### config.mk
export PLATFORM = asap7
export DESIGN_NAME = hazard_ctrl
export DESIGN_NICKNAME = d
export VERILOG_FILES = /design/src/rtl/hazard_ctrl_pkg.sv /design/src/rtl/hazard_fwd_sel.sv /design/src/rtl/hazard_ctrl.sv
export SDC_FILE = /design/constraint.sdc
export NUM_CORES = 1
export LEC_CHECK = 0
export BUFFER_PORTS_ARGS = -buffer_cell BUFx3_ASAP7_75t_R
export CORE_MARGIN = 1
export CORE_UTILIZATION = 56
export CORNER = TC
export CTS_BUF_LIST = BUFx16f_ASAP7_75t_R
export CTS_CLUSTER_DIAMETER = 5
export CTS_CLUSTER_SIZE = 12
export DETAILED_ROUTE_END_ITERATION = 10
export PLACE_DENSITY_LB_ADDON = 0.15
export SYNTH_ARGS = -nofsm -noshare
export SYNTH_HDL_FRONTEND = slang
export SYNTH_SLANG_ARGS = --single-unit
### constraint.sdc
# times in ps, capacitances in fF
create_clock -name clk_cpu -period 460 [get_ports clk_cpu]
set_clock_uncertainty 20 [all_clocks]
set_input_delay 69 -clock clk_cpu [delete_from_list [all_inputs] [get_ports clk_cpu]]
set_output_delay 69 -clock clk_cpu [all_outputs]
set_load 5 [all_outputs]
### src/rtl/hazard_ctrl_pkg.sv
// Shared types and encodings for the decode-stage hazard/forwarding controller.
//   - wd_sel writeback-source encodings (WD_*)
//   - rD*_sel forwarding-select encodings (FWD_*)
//   - sb_slot_t: one scoreboard slot {valid_we, rd, wd_sel}
package hazard_ctrl_pkg;

    localparam int unsigned REG_W = 5;
    localparam int unsigned WD_W  = 2;
    localparam int unsigned SEL_W = 3;

    localparam logic [WD_W-1:0] WD_ALU  = 2'b00;
    localparam logic [WD_W-1:0] WD_DRAM = 2'b01;
    localparam logic [WD_W-1:0] WD_PC4  = 2'b10;
    localparam logic [WD_W-1:0] WD_IMM  = 2'b11;

    localparam logic [SEL_W-1:0] FWD_RF     = 3'b000;
    localparam logic [SEL_W-1:0] FWD_EX_RES = 3'b001;
    localparam logic [SEL_W-1:0] FWD_EX_IMM = 3'b010;
    localparam logic [SEL_W-1:0] FWD_MEM    = 3'b011;
    localparam logic [SEL_W-1:0] FWD_WB     = 3'b100;

    typedef struct packed {
        logic             valid_we;
        logic [REG_W-1:0] rd;
        logic [WD_W-1:0]  wd_sel;
    } sb_slot_t;

    // A slot matches a source register only when it will really write it.
    function automatic logic slot_hit(input sb_slot_t slot, input logic [REG_W-1:0] rs);
        return slot.valid_we && (slot.rd == rs);
    endfunction

endpackage

### src/rtl/hazard_fwd_sel.sv
// Per-operand forwarding select and load/link-use hazard detection.
// Ports:
//   rs, used                 source register of the ID instruction and whether it is read
//   ex_slot/mem_slot/wb_slot scoreboard slots, youngest first
//   sel_c                    forwarding select (combinational)
//   hazard_c                 EX producer cannot forward yet (combinational)
module hazard_fwd_sel
    import hazard_ctrl_pkg::*;
(
    input  logic [REG_W-1:0] rs,
    input  logic             used,
    input  sb_slot_t         ex_slot,
    input  sb_slot_t         mem_slot,
    input  sb_slot_t         wb_slot,
    output logic [SEL_W-1:0] sel_c,
    output logic             hazard_c
);

    // From MEM onward every writeback source is available, so only EX cares about wd_sel.
    logic unused_wd_sel;
    assign unused_wd_sel = ^{mem_slot.wd_sel, wb_slot.wd_sel};

    // Youngest matching slot wins.
    always_comb begin
        sel_c    = FWD_RF;
        hazard_c = 1'b0;
        if (used && (rs != '0)) begin
            if (slot_hit(ex_slot, rs)) begin
                case (ex_slot.wd_sel)
                    WD_ALU:  sel_c = FWD_EX_RES;
                    WD_IMM:  sel_c = FWD_EX_IMM;
                    default: hazard_c = 1'b1;   // DRAM / PC+4 not ready until MEM
                endcase
            end else if (slot_hit(mem_slot, rs)) begin
                sel_c = FWD_MEM;
            end else if (slot_hit(wb_slot, rs)) begin
                sel_c = FWD_WB;
            end
        end
    end

endmodule

### src/rtl/hazard_ctrl.sv
// Decode-stage hazard and forwarding controller for the five-stage pipeline.
// Tracks in-flight destinations (EX/MEM/WB), drives operand forwarding selects,
// raises load-use stalls and taken-branch flushes, and counts both events.
// Ports:
//   clk_cpu, rst_cpu             clock, synchronous active-high reset
//   rs1_id/rs2_id, rs*_used_id   source registers of the ID instruction
//   rd_id, rd_we_id, wd_sel_id   destination info of the ID instruction
//   branch_taken_ex              EX branch/jump resolved taken
//   rD1_sel, rD2_sel             forwarding selects (combinational)
//   stop, bubble, flush_if_id    pipeline control (combinational)
//   stall_cnt, flush_cnt         saturating event counters (registered)
module hazard_ctrl
    import hazard_ctrl_pkg::*;
#(
    parameter int unsigned CNT_W = 16
) (
    input  logic             clk_cpu,
    input  logic             rst_cpu,
    input  logic [4:0]       rs1_id,
    input  logic [4:0]       rs2_id,
    input  logic             rs1_used_id,
    input  logic             rs2_used_id,
    input  logic [4:0]       rd_id,
    input  logic             rd_we_id,
    input  logic [1:0]       wd_sel_id,
    input  logic             branch_taken_ex,
    output logic [2:0]       rD1_sel,
    output logic [2:0]       rD2_sel,
    output logic             stop,
    output logic             bubble,
    output logic             flush_if_id,
    output logic [CNT_W-1:0] stall_cnt,
    output logic [CNT_W-1:0] flush_cnt
);

    sb_slot_t ex_q, mem_q, wb_q;
    sb_slot_t ex_d;
    logic     hazard1, hazard2, hazard;

    hazard_fwd_sel u_fwd_rs1 (
        .rs       (rs1_id),
        .used     (rs1_used_id),
        .ex_slot  (ex_q),
        .mem_slot (mem_q),
        .wb_slot  (wb_q),
        .sel_c    (rD1_sel),
        .hazard_c (hazard1)
    );

    hazard_fwd_sel u_fwd_rs2 (
        .rs       (rs2_id),
        .used     (rs2_used_id),
        .ex_slot  (ex_q),
        .mem_slot (mem_q),
        .wb_slot  (wb_q),
        .sel_c    (rD2_sel),
        .hazard_c (hazard2)
    );

    assign hazard = hazard1 | hazard2;

    // Pipeline control; a taken branch squashes the hazarding ID instruction instead of stalling.
    always_comb begin
        stop        = 1'b0;
        bubble      = 1'b0;
        flush_if_id = 1'b0;
        if (branch_taken_ex) begin
            bubble      = 1'b1;
            flush_if_id = 1'b1;
        end else if (hazard) begin
            stop   = 1'b1;
            bubble = 1'b1;
        end
    end

    // Next EX slot; x0 writes never become valid so x0 never forwards or stalls.
    always_comb begin
        ex_d          = '0;
        if (!bubble) begin
            ex_d.valid_we = rd_we_id && (rd_id != '0);
            ex_d.rd       = rd_id;
            ex_d.wd_sel   = wd_sel_id;
        end
    end

    // Scoreboard shift register.
    always_ff @(posedge clk_cpu) begin
        if (rst_cpu) begin
            ex_q  <= '0;
            mem_q <= '0;
            wb_q  <= '0;
        end else begin
            ex_q  <= ex_d;
            mem_q <= ex_q;
            wb_q  <= mem_q;
        end
    end

    // Saturating event counters.
    always_ff @(posedge clk_cpu) begin
        if (rst_cpu) begin
            stall_cnt <= '0;
            flush_cnt <= '0;
        end else begin
            if (stop && (stall_cnt != '1)) begin
                stall_cnt <= stall_cnt + CNT_W'(1);
            end
            if (branch_taken_ex && (flush_cnt != '1)) begin
                flush_cnt <= flush_cnt + CNT_W'(1);
            end
        end
    end

endmodule

==> out/metrics.csv, run 1 <==
metric,value,unit
Yosys Warn Count,1,
"Setup violations, final",0,
Critical Path Max Stage Delay,66,ps
Total GRT Usage,8.53,%
routed wl M3,343,µm
I/O pin count,64,
first-pass GRT wire length,1.25,mm
Post-CTS Setup Bufs,0,
vias in the first global route,2899,
CTS max path bufs,2,
Final ANT Viol Nets,0,
Max H-tree Level,2,
Cells after Synth,304,
gpl congestion,0.598,
Critical Path Fanout Max,5,
period utilization,86.9,%
count of cell types in the netlist,28,
worst slew pin tran,88.1,ps
core region area,70.5,µm²
critical setup path kind,reg2out,
setup total negative slack,0,ps
WL M4,76,µm
"critical path, cell by cell",XOR2x2 -> AND4x1 -> AND4x1 -> OR2x2 -> AO21x1 -> BUFx3,
M2 wire length,302,µm
Peak VDD IR,2.19,mV
Slew Limit Fails,0,
Final Hold Viols,0,
die height,10.5,µm
filler cell count,390,
CTS sink cnt,52,
post-CTS sizing,0,
Syn Nets,327,
register area,15.2,µm²
status,"finished, final reports clean",
worst reg2reg setup slack,96,ps
Max-Cap Viols,0,
startpoint types,flop,
post-synthesis sequential element count,52,
nets,388,
Layout area overhead,21.3,%
CP endpoint kind,output pin,
leakage,47.3,nW
cell mode on critical path,AND4x1,
Layout Cells excl Fill,428,
Yosys top cell by area,DFFHQNx1,
Register-to-Register Path Depth,6,
vias after detailed routing,2941,
share of cells above drive strength 1,41.5,%
Site Rows,31,
Required @ worst endpoint,371,ps
port bufs,63,
DR iter-0 viols,50,
Area contributors post-synth,"DFFHQNx1 (38%), XOR2x2 (8.0%), NOR2x1 (4.8%)",
dpl hpwl,589,µm
WP buf/inv,1,
FF-to-FF End,flush_cnt[6]$_SDFFE_PP0P_,
drt total wl,754,µm
residual DRC count,0,
CP top delay family,simple AND/OR/NAND/NOR gates,
Power Density,6200,nW/µm²
die area,110,µm²
"Clk Latency, worst-skew pair",42,ps
FF-to-FF Start,flush_cnt[0]$_SDFFE_PP0P_,
Slew headroom,72.5,%
register area share after synthesis,37.7,%
Tot Pwr,0.000302,W
DR pass1 iterations,4,
Worst EP arrival,311,ps
CTS Root Cell,BUFx16f,
RSZ-0062 raised after global routing,no,
WL per Instance,1.76,µm
HP Class,in2reg,
CTS tree,done,
largest net degree at the start of global routing,21,
total CTS buffers,5,
multi-input gate area in the final layout,22.8,µm²
Crit-path slowest cell,DFFHQNx1,
Avg Inst Size Synth,0.132,µm²
Initial Util,57.1,%
Post-CTS Hold Buffers,0,
Post-Syn Area,40.2,µm²
vias per cell,6.87,
worst hold start,rd_we_id,
Worst Hold Path EP,ex_q[7]$_SDFF_PP0_,
Placed Cells,420,
Clock transition at path regs,14,ps
crit path time final,400,ps
Yosys top cell area share,37.7,%
Die X,10.5,µm
antenna cells,0,
overflow left after global routing,0,
Hold Path Depth,2,
Highest Clock Rate,2500,MHz
-- where the power goes --
part / switching [W] / internal (W) / total [W]
combinational: 0.0000134 / 0.0000151 / 0.0000286
clock: 0.0000550 / 0.0000789 / 0.000134
sequential: 0.00000275 / 0.000137 / 0.000140
-- how the worst max path moves through the flow --
| stage | start | endpoint | cells past startpoint |
|---|---|---|---|
| after floorplan | stall_cnt[1]$_SDFFE_PP0P_ | stall_cnt[1]$_SDFFE_PP0P_ | 6 |
| after global routing | ex_q[2]$_SDFF_PP0_ | bubble | 6 |
| after global placement | rs1_id[3] | stall_cnt[5]$_SDFFE_PP0P_ | 8 |
| after detailed placement | rs1_id[3] | stall_cnt[4]$_SDFFE_PP0P_ | 8 |
| after CTS | ex_q[2]$_SDFF_PP0_ | bubble | 6 |
| final | ex_q[2]$_SDFF_PP0_ | bubble | 6 |
-- per-layer routing --
layer	GRT usage [%]	part of all wire, %	vias up
M6	0	0	0
M5	2.72	4.0	0
M7	0	0	-
M1	-	-	1180
M2	19.6	40	1550
M4	3.34	10	38
M3	16.1	45	173
-- final cells by class --
| class | count | area share, % |
|---|---|---|
| clock buffers | 5 | 3.29 |
| clock inverters | 3 | 0.568 |
| inverters | 34 | 3.05 |
| multi-input cells | 207 | 46.7 |
| flip-flops and latches | 52 | 31.1 |
| well taps | 62 | 3.70 |
| repair buffers | 65 | 11.7 |
-- through the flow --
stage | hold WS [ps] | util (%) | setup WS [ps] | area, µm²
floorplan | 37.6 | - | 119 | 40.2
global placement | 40.8 | 66.5 | 81.7 | 46.9
detailed placement | 41.4 | 66.5 | 78.6 | 46.9
CTS | 22.3 | 69.2 | 63.6 | 48.8
global route | 19.1 | 69.2 | 52.8 | 48.8
finish | 21.9 | 69.2 | 60.1 | 48.8
-- cell usage in the layout, fill, tap and decap left out, drive strengths merged, types with 13 or more instances in the layout --
cell type  netlist  routed
INV             34      37
XOR2            20      20
AND3            13      13
OAI21           15      15
OA211           16      16
BUF             11      70
DFFHQN          52      52
NOR2            22      22
OR3             16      16
AND2            17      17
-- cells in the mapped netlist --
cell and count:
INVx1 34, OAI21x1 15, OA21x2 8, AOI21x1 5, OR4x1 10, OAI22x1 1, XOR2x2 20, NOR3x1 1
AOI211x1 3, XNOR2x2 10, OA211x2 16, NOR2x1 22, NAND3x1 1, AO21x1 6, AND2x2 17, NAND2x1 12
BUFx3 1, AND4x1 6, OR2x4 1, AO221x1 1, AND5x1 4, OR4x2 2, OR3x1 16, DFFHQNx1 52
AND3x1 13, OR5x1 12, OR2x2 5, BUFx2 10
-- cells by family (layout without fill, tap and decap cells) --
family / count (synthesis) / after routing / synth area share [%]
XOR/XNOR: 30 / 30 / 12.0
flip-flops: 52 / 52 / 37.7
AO/OA/AOI/OAI: 55 / 55 / 15.8
buffers and inverters: 45 / 107 / 5.72
AND/OR/NAND/NOR: 122 / 122 / 28.8
-- registers in the layout, indices dropped and copies added, names as in the netlist --
signal,cells
flush_cnt,16
stall_cnt,16
ex_q,8
mem_q,6
wb_q,6
Note: power is estimated with default switching activity, not from simulation.
==> inputs of run 2 (changes only) <==
Settings changed: MAX_ROUTING_LAYER from default to M5.
==> out/metrics.csv, run 2 (synthesized netlist as in run 1, its figures left out) <==
metric,value,unit
status,"finished, final reports clean",
leakage,47.1,nW
startpoint types,flop,
dpl hpwl,594,µm
period utilization,86.2,%
DR pass1 iterations,4,
Crit-path slowest cell,DFFHQNx1,
critical setup path kind,reg2out,
crit path time final,397,ps
largest net degree at the start of global routing,21,
Required @ worst endpoint,371,ps
Worst EP arrival,308,ps
port bufs,63,
Placed Cells,420,
DR iter-0 viols,46,
worst slew pin tran,88.2,ps
I/O pin count,64,
Highest Clock Rate,2520,MHz
share of cells above drive strength 1,41.5,%
Gate power share,9.7,%
Critical Path Max Stage Delay,65,ps
gpl congestion,0.641,
Setup WS post-layout,63.3,ps
core region area,70.5,µm²
Post-CTS Setup Bufs,0,
filler cell count,389,
HP Class,in2reg,
Final ANT Viol Nets,0,
setup total negative slack,0,ps
"Setup violations, final",0,
Critical Path Fanout Max,5,
Post-CTS Hold Buffers,0,
CTS max path bufs,2,
Power Density,6080,nW/µm²
antenna cells,0,
register area,15.2,µm²
Switch Pwr,0.0000664,W
Sw Ratio,22.4,%
Final Hold Viols,0,
CP endpoint kind,output pin,
Site Rows,31,
overflow left after global routing,0,
CTS tree,done,
CTS Root Cell,BUFx16f,
vias after detailed routing,2878,
"most common cell after layout, fill and taps aside",BUFx3,
nets,388,
CP top delay family,simple AND/OR/NAND/NOR gates,
Max-Cap Viols,0,
Flop pwr share,47.3,%
Slew headroom,72.4,%
first-pass GRT wire length,1.25,mm
clock power share,43.0,%
cell mode on critical path,AND4x1,
vias per cell,6.72,
Die X,10.5,µm
Slew Limit Fails,0,
total CTS buffers,5,
Internal,0.000230,W
multi-input gate area in the final layout,22.8,µm²
Max H-tree Level,2,
RSZ-0062 raised after global routing,no,
"critical path, cell by cell",XOR2x2 -> AND4x1 -> AND4x1 -> OR2x2 -> AO21x1 -> BUFx3,
WL per Instance,1.75,µm
"Clk Latency, worst-skew pair",41,ps
Regs by FF count,"flush_cnt: 16 flops, stall_cnt: 16 flops, ex_q: 8 flops",
Clock transition at path regs,12,ps
residual DRC count,0,
die area,110,µm²
most frequent cells in the layout,"BUFx3 (65), DFFHQNx1 (52), INVx1 (34)",
drt total wl,748,µm
CTS sink cnt,52,
die height,10.5,µm
Peak VDD IR,3.19,mV
dpl ws,78.4,ps
Initial Util,57.1,%
post-CTS sizing,0,
Total GRT Usage,11.1,%
vias in the first global route,2832,
WP buf/inv,1,
Layout Cells excl Fill,428,
Layout area overhead,21.1,%
==> run 2: changes by cell type in the layout (fill, tap and decap cells not counted) <==
cell,delta
INVx6,-1
INVx5,-1
INVx3,+1
INVx2,+1
==> run 2: area by class of cell <==
class | instances | share of cell area [%]
Sequential cell | 52 | 31.1
Clock inverter | 3 | 0.389
Clock buffer | 5 | 3.29
Tap cell | 62 | 3.71
Inverter | 34 | 3.05
Timing Repair Buffer | 65 | 11.7
Multi-Input combinational cell | 207 | 46.8
==> run 2: worst register-to-register path, stage by stage, from the launching register on <==
cell      delay [ps]
DFFHQNx1          66
OR4x1             51
OR5x1             75
OAI21x1           54
OR4x1             41
XNOR2x2           38
AND2x2            19
==> run 2: worst paths after layout <==
check / startpoint / endpoint / slack [ps] / cells past startpoint
max reg2reg: flush_cnt[0]$_SDFFE_PP0P_ / flush_cnt[6]$_SDFFE_PP0P_ / 95 / 6
min reg2reg: flush_cnt[15]$_SDFFE_PP0P_ / flush_cnt[15]$_SDFFE_PP0P_ / 41 / 1
min: rd_we_id / ex_q[7]$_SDFF_PP0_ / 23 / 2
max: ex_q[2]$_SDFF_PP0_ / bubble / 63 / 6
==> run 2: metal layers <==
metal / routed length [µm] / track usage, % / up-vias
M1: - / - / 1180
M5: 26 / 2.29 / 0
M4: 61 / 2.57 / 39
M6: 0 / - / 0
M3: 349 / 16.3 / 157
M2: 311 / 20.4 / 1502
M7: 0 / - / -
==> run 2: power groups by stage <==
stage | logic [W] | registers, W | clock network (W)
floorplan | 0.0000197 | 0.000143 | 0
global placement | 0.0000283 | 0.000143 | 0
detailed placement | 0.0000286 | 0.000143 | 0
CTS | 0.0000286 | 0.000140 | 0.000129
global route | 0.0000297 | 0.000140 | 0.000132
finish | 0.0000286 | 0.000140 | 0.000127
==> run 2: metrics by stage <==
step / hold WS, ps / area, µm² / util, % / power, W
final: 23.1 / 48.7 / 69.1 / 0.000296
after global routing: 22.2 / 48.7 / 69.1 / 0.000301
after CTS: 22.8 / 48.7 / 69.1 / 0.000297
after detailed placement: 41.4 / 46.9 / 66.5 / 0.000172
after global placement: 40.8 / 46.9 / 66.5 / 0.000172
after floorplan: 37.6 / 40.2 / - / 0.000163
==> inputs of run 3 (changes only) <==
Settings changed: ABC_AREA from default to 1, CORE_UTILIZATION 56 to 58, SLEW_MARGIN from default to 20.
==> out/metrics.csv, run 3 <==
metric,value,unit
Critical Path Fanout Max,5,
Post-Syn Area,52.7,µm²
vias in the first global route,3357,
CP endpoint kind,output pin,
CTS max path bufs,2,
Peak VDD IR,2.87,mV
Yosys Warn Count,1,
Slew Limit Fails,0,
Regs by FF count,"flush_cnt: 16 flops, stall_cnt: 16 flops, ex_q: 8 flops",
first-pass GRT wire length,1.50,mm
Final ANT Viol Nets,0,
CTS Root Cell,BUFx16f,
count of cell types in the netlist,35,
dpl hpwl,722,µm
Switch Pwr,0.0000753,W
Site Rows,35,
startpoint types,flop,
Post-CTS Setup Bufs,0,
Area contributors post-synth,"DFFHQNx1 (29%), XOR2x2 (12%), NOR2x1 (8.5%)",
die height,11.5,µm
"Clk Latency, worst-skew pair",42,ps
Required @ worst endpoint,371,ps
antenna cells,0,
DR pass1 iterations,2,
gpl congestion,0.588,
asr flop ratio synth,0,%
status,"finished, final reports clean",
CTS tree,done,
worst slew pin tran,183,ps
Placed Area,58.8,µm²
core region area,89.8,µm²
Post-synth top cells,"DFFHQNx1 (52), NOR2x1 (51), INVx1 (43)",
register area share after synthesis,28.8,%
Layout area overhead,15.0,%
Worst EP arrival,302,ps
HP Class,in2reg,
largest net degree at the start of global routing,30,
setup total negative slack,0,ps
overflow left after global routing,0,
port bufs,63,
leakage,55.0,nW
post-synthesis simple-gate area fraction,33.2,%
main combinational cell family by area after synthesis,simple AND/OR/NAND/NOR gates,
I/O pin count,64,
adder-cell area share of the yosys netlist,0,%
CTS sink cnt,52,
residual DRC count,0,
critical setup path kind,reg2out,
final instance area,60.6,µm²
Internal,0.000232,W
XOR/XNOR Fraction of Synth Area,13.4,%
Flop pwr share,45.4,%
Die X,11.5,µm
Initial Util,58.7,%
DR iter-0 viols,31,
crit path time final,391,ps
post-CTS sizing,0,
vias after detailed routing,3381,
vias per cell,6.43,
most common cell in the netlist,DFFHQNx1,
most frequent cells in the layout,"BUFx3 (65), DFFHQNx1 (52), NOR2x1 (51)",
Register-to-Register Path Depth,7,
"Setup violations, final",0,
Yosys top cell by area,DFFHQNx1,
RSZ-0062 raised after global routing,no,
Max-Cap Viols,0,
post-synthesis sequential element count,52,
"most common cell after layout, fill and taps aside",BUFx3,
share of cells above drive strength 1,35.1,%
Sw Ratio,24.5,%
post-synthesis compound-gate area fraction,16.6,%
Hold Path Depth,2,
Max H-tree Level,2,
Total GRT Usage,10.9,%
Avg Inst Size Synth,0.132,µm²
Cells after Synth,400,
WL per Instance,1.68,µm
Power Density,5070,nW/µm²
period utilization,84.9,%
Syn Nets,423,
Post-CTS Hold Buffers,0,
Clock transition at path regs,14,ps
Highest Clock Rate,2560,MHz
nets,478,
Final Hold Viols,0,
clock power share,43.2,%
total CTS buffers,5,
drt total wl,885,µm
Gate power share,11.4,%
die area,133,µm²
dominant synthesized flop cell,DFFHQNx1,
Yosys top cell area share,28.8,%
Hold WS,23.0,ps
Slew headroom,42.7,%
[run 3: final cells by class]
cell class / instances / area [µm²]
timing repair buffer: 65 / 5.69
sequential: 52 / 15.2
clock inverter: 3 / 0.277
multi-input combinational: 279 / 33.3
clock buffer: 5 / 1.60
tap: 70 / 2.04
inverter: 52 / 2.52
fill: 489 / 29.2
[run 3: cell families after synthesis]
| family | count (synthesis) |
|---|---|
| AOI/OAI and AO/OA | 76 |
| DFF | 52 |
| buffers and inverters | 69 |
| and+or+nand+nor | 159 |
| xor gates and xnor gates | 44 |
[run 3: per-layer routing]
| layer | wire, µm | up-vias | track usage (%) | share of wire, % |
|---|---|---|---|---|
| M1 | - | 1385 | - | - |
| M2 | 395 | 1827 | 20.1 | 45 |
| M3 | 415 | 136 | 16.8 | 47 |
| M4 | 52 | 33 | 1.67 | 5.9 |
| M5 | 21 | 0 | 1.80 | 2.4 |
| M6 | 0 | 0 | - | 0 |
| M7 | 0 | - | - | 0 |
[run 3: critical path, stage by stage (launching register included)]
cell and delay (ps):
DFFHQNx1 75, XOR2x2 41, NAND3x1 26, NOR2x2 29
NAND3x1 22, AOI21x1 17, AND2x2 24, BUFx3 23
[run 3: stage by stage]
step | util (%) | setup WS [ps] | instances | power, W
floorplan | - | 129 | 400 | 0.000170
global placement | 65.4 | 107 | 518 | 0.000178
detailed placement | 65.4 | 103 | 518 | 0.000178
CTS | 67.5 | 68.4 | 526 | 0.000310
global route | 67.5 | 56.8 | 526 | 0.000315
finish | 67.5 | 69.4 | 526 | 0.000308
[run 3: worst paths after layout]
| path | from | endpoint | slack, ps |
|---|---|---|---|
| max | ex_q[2]$_SDFF_PP0_ | stop | 69 |
| min | rd_we_id | ex_q[7]$_SDFF_PP0_ | 23 |
| max reg2reg | ex_q[2]$_SDFF_PP0_ | stall_cnt[2]$_SDFFE_PP0P_ | 103 |
| min reg2reg | mem_q[7]$_SDFF_PP0_ | wb_q[7]$_SDFF_PP0_ | 33 |
[run 3: power groups by stage]
stage          logic [W]  registers [W]  clock network [W]
2_1_floorplan  0.0000276       0.000143                  0
3_3_place_gp   0.0000349       0.000143                  0
3_5_place_dp   0.0000351       0.000143                  0
4_1_cts        0.0000352       0.000140           0.000135
5_1_grt        0.0000366       0.000139           0.000139
6_report       0.0000350       0.000140           0.000133
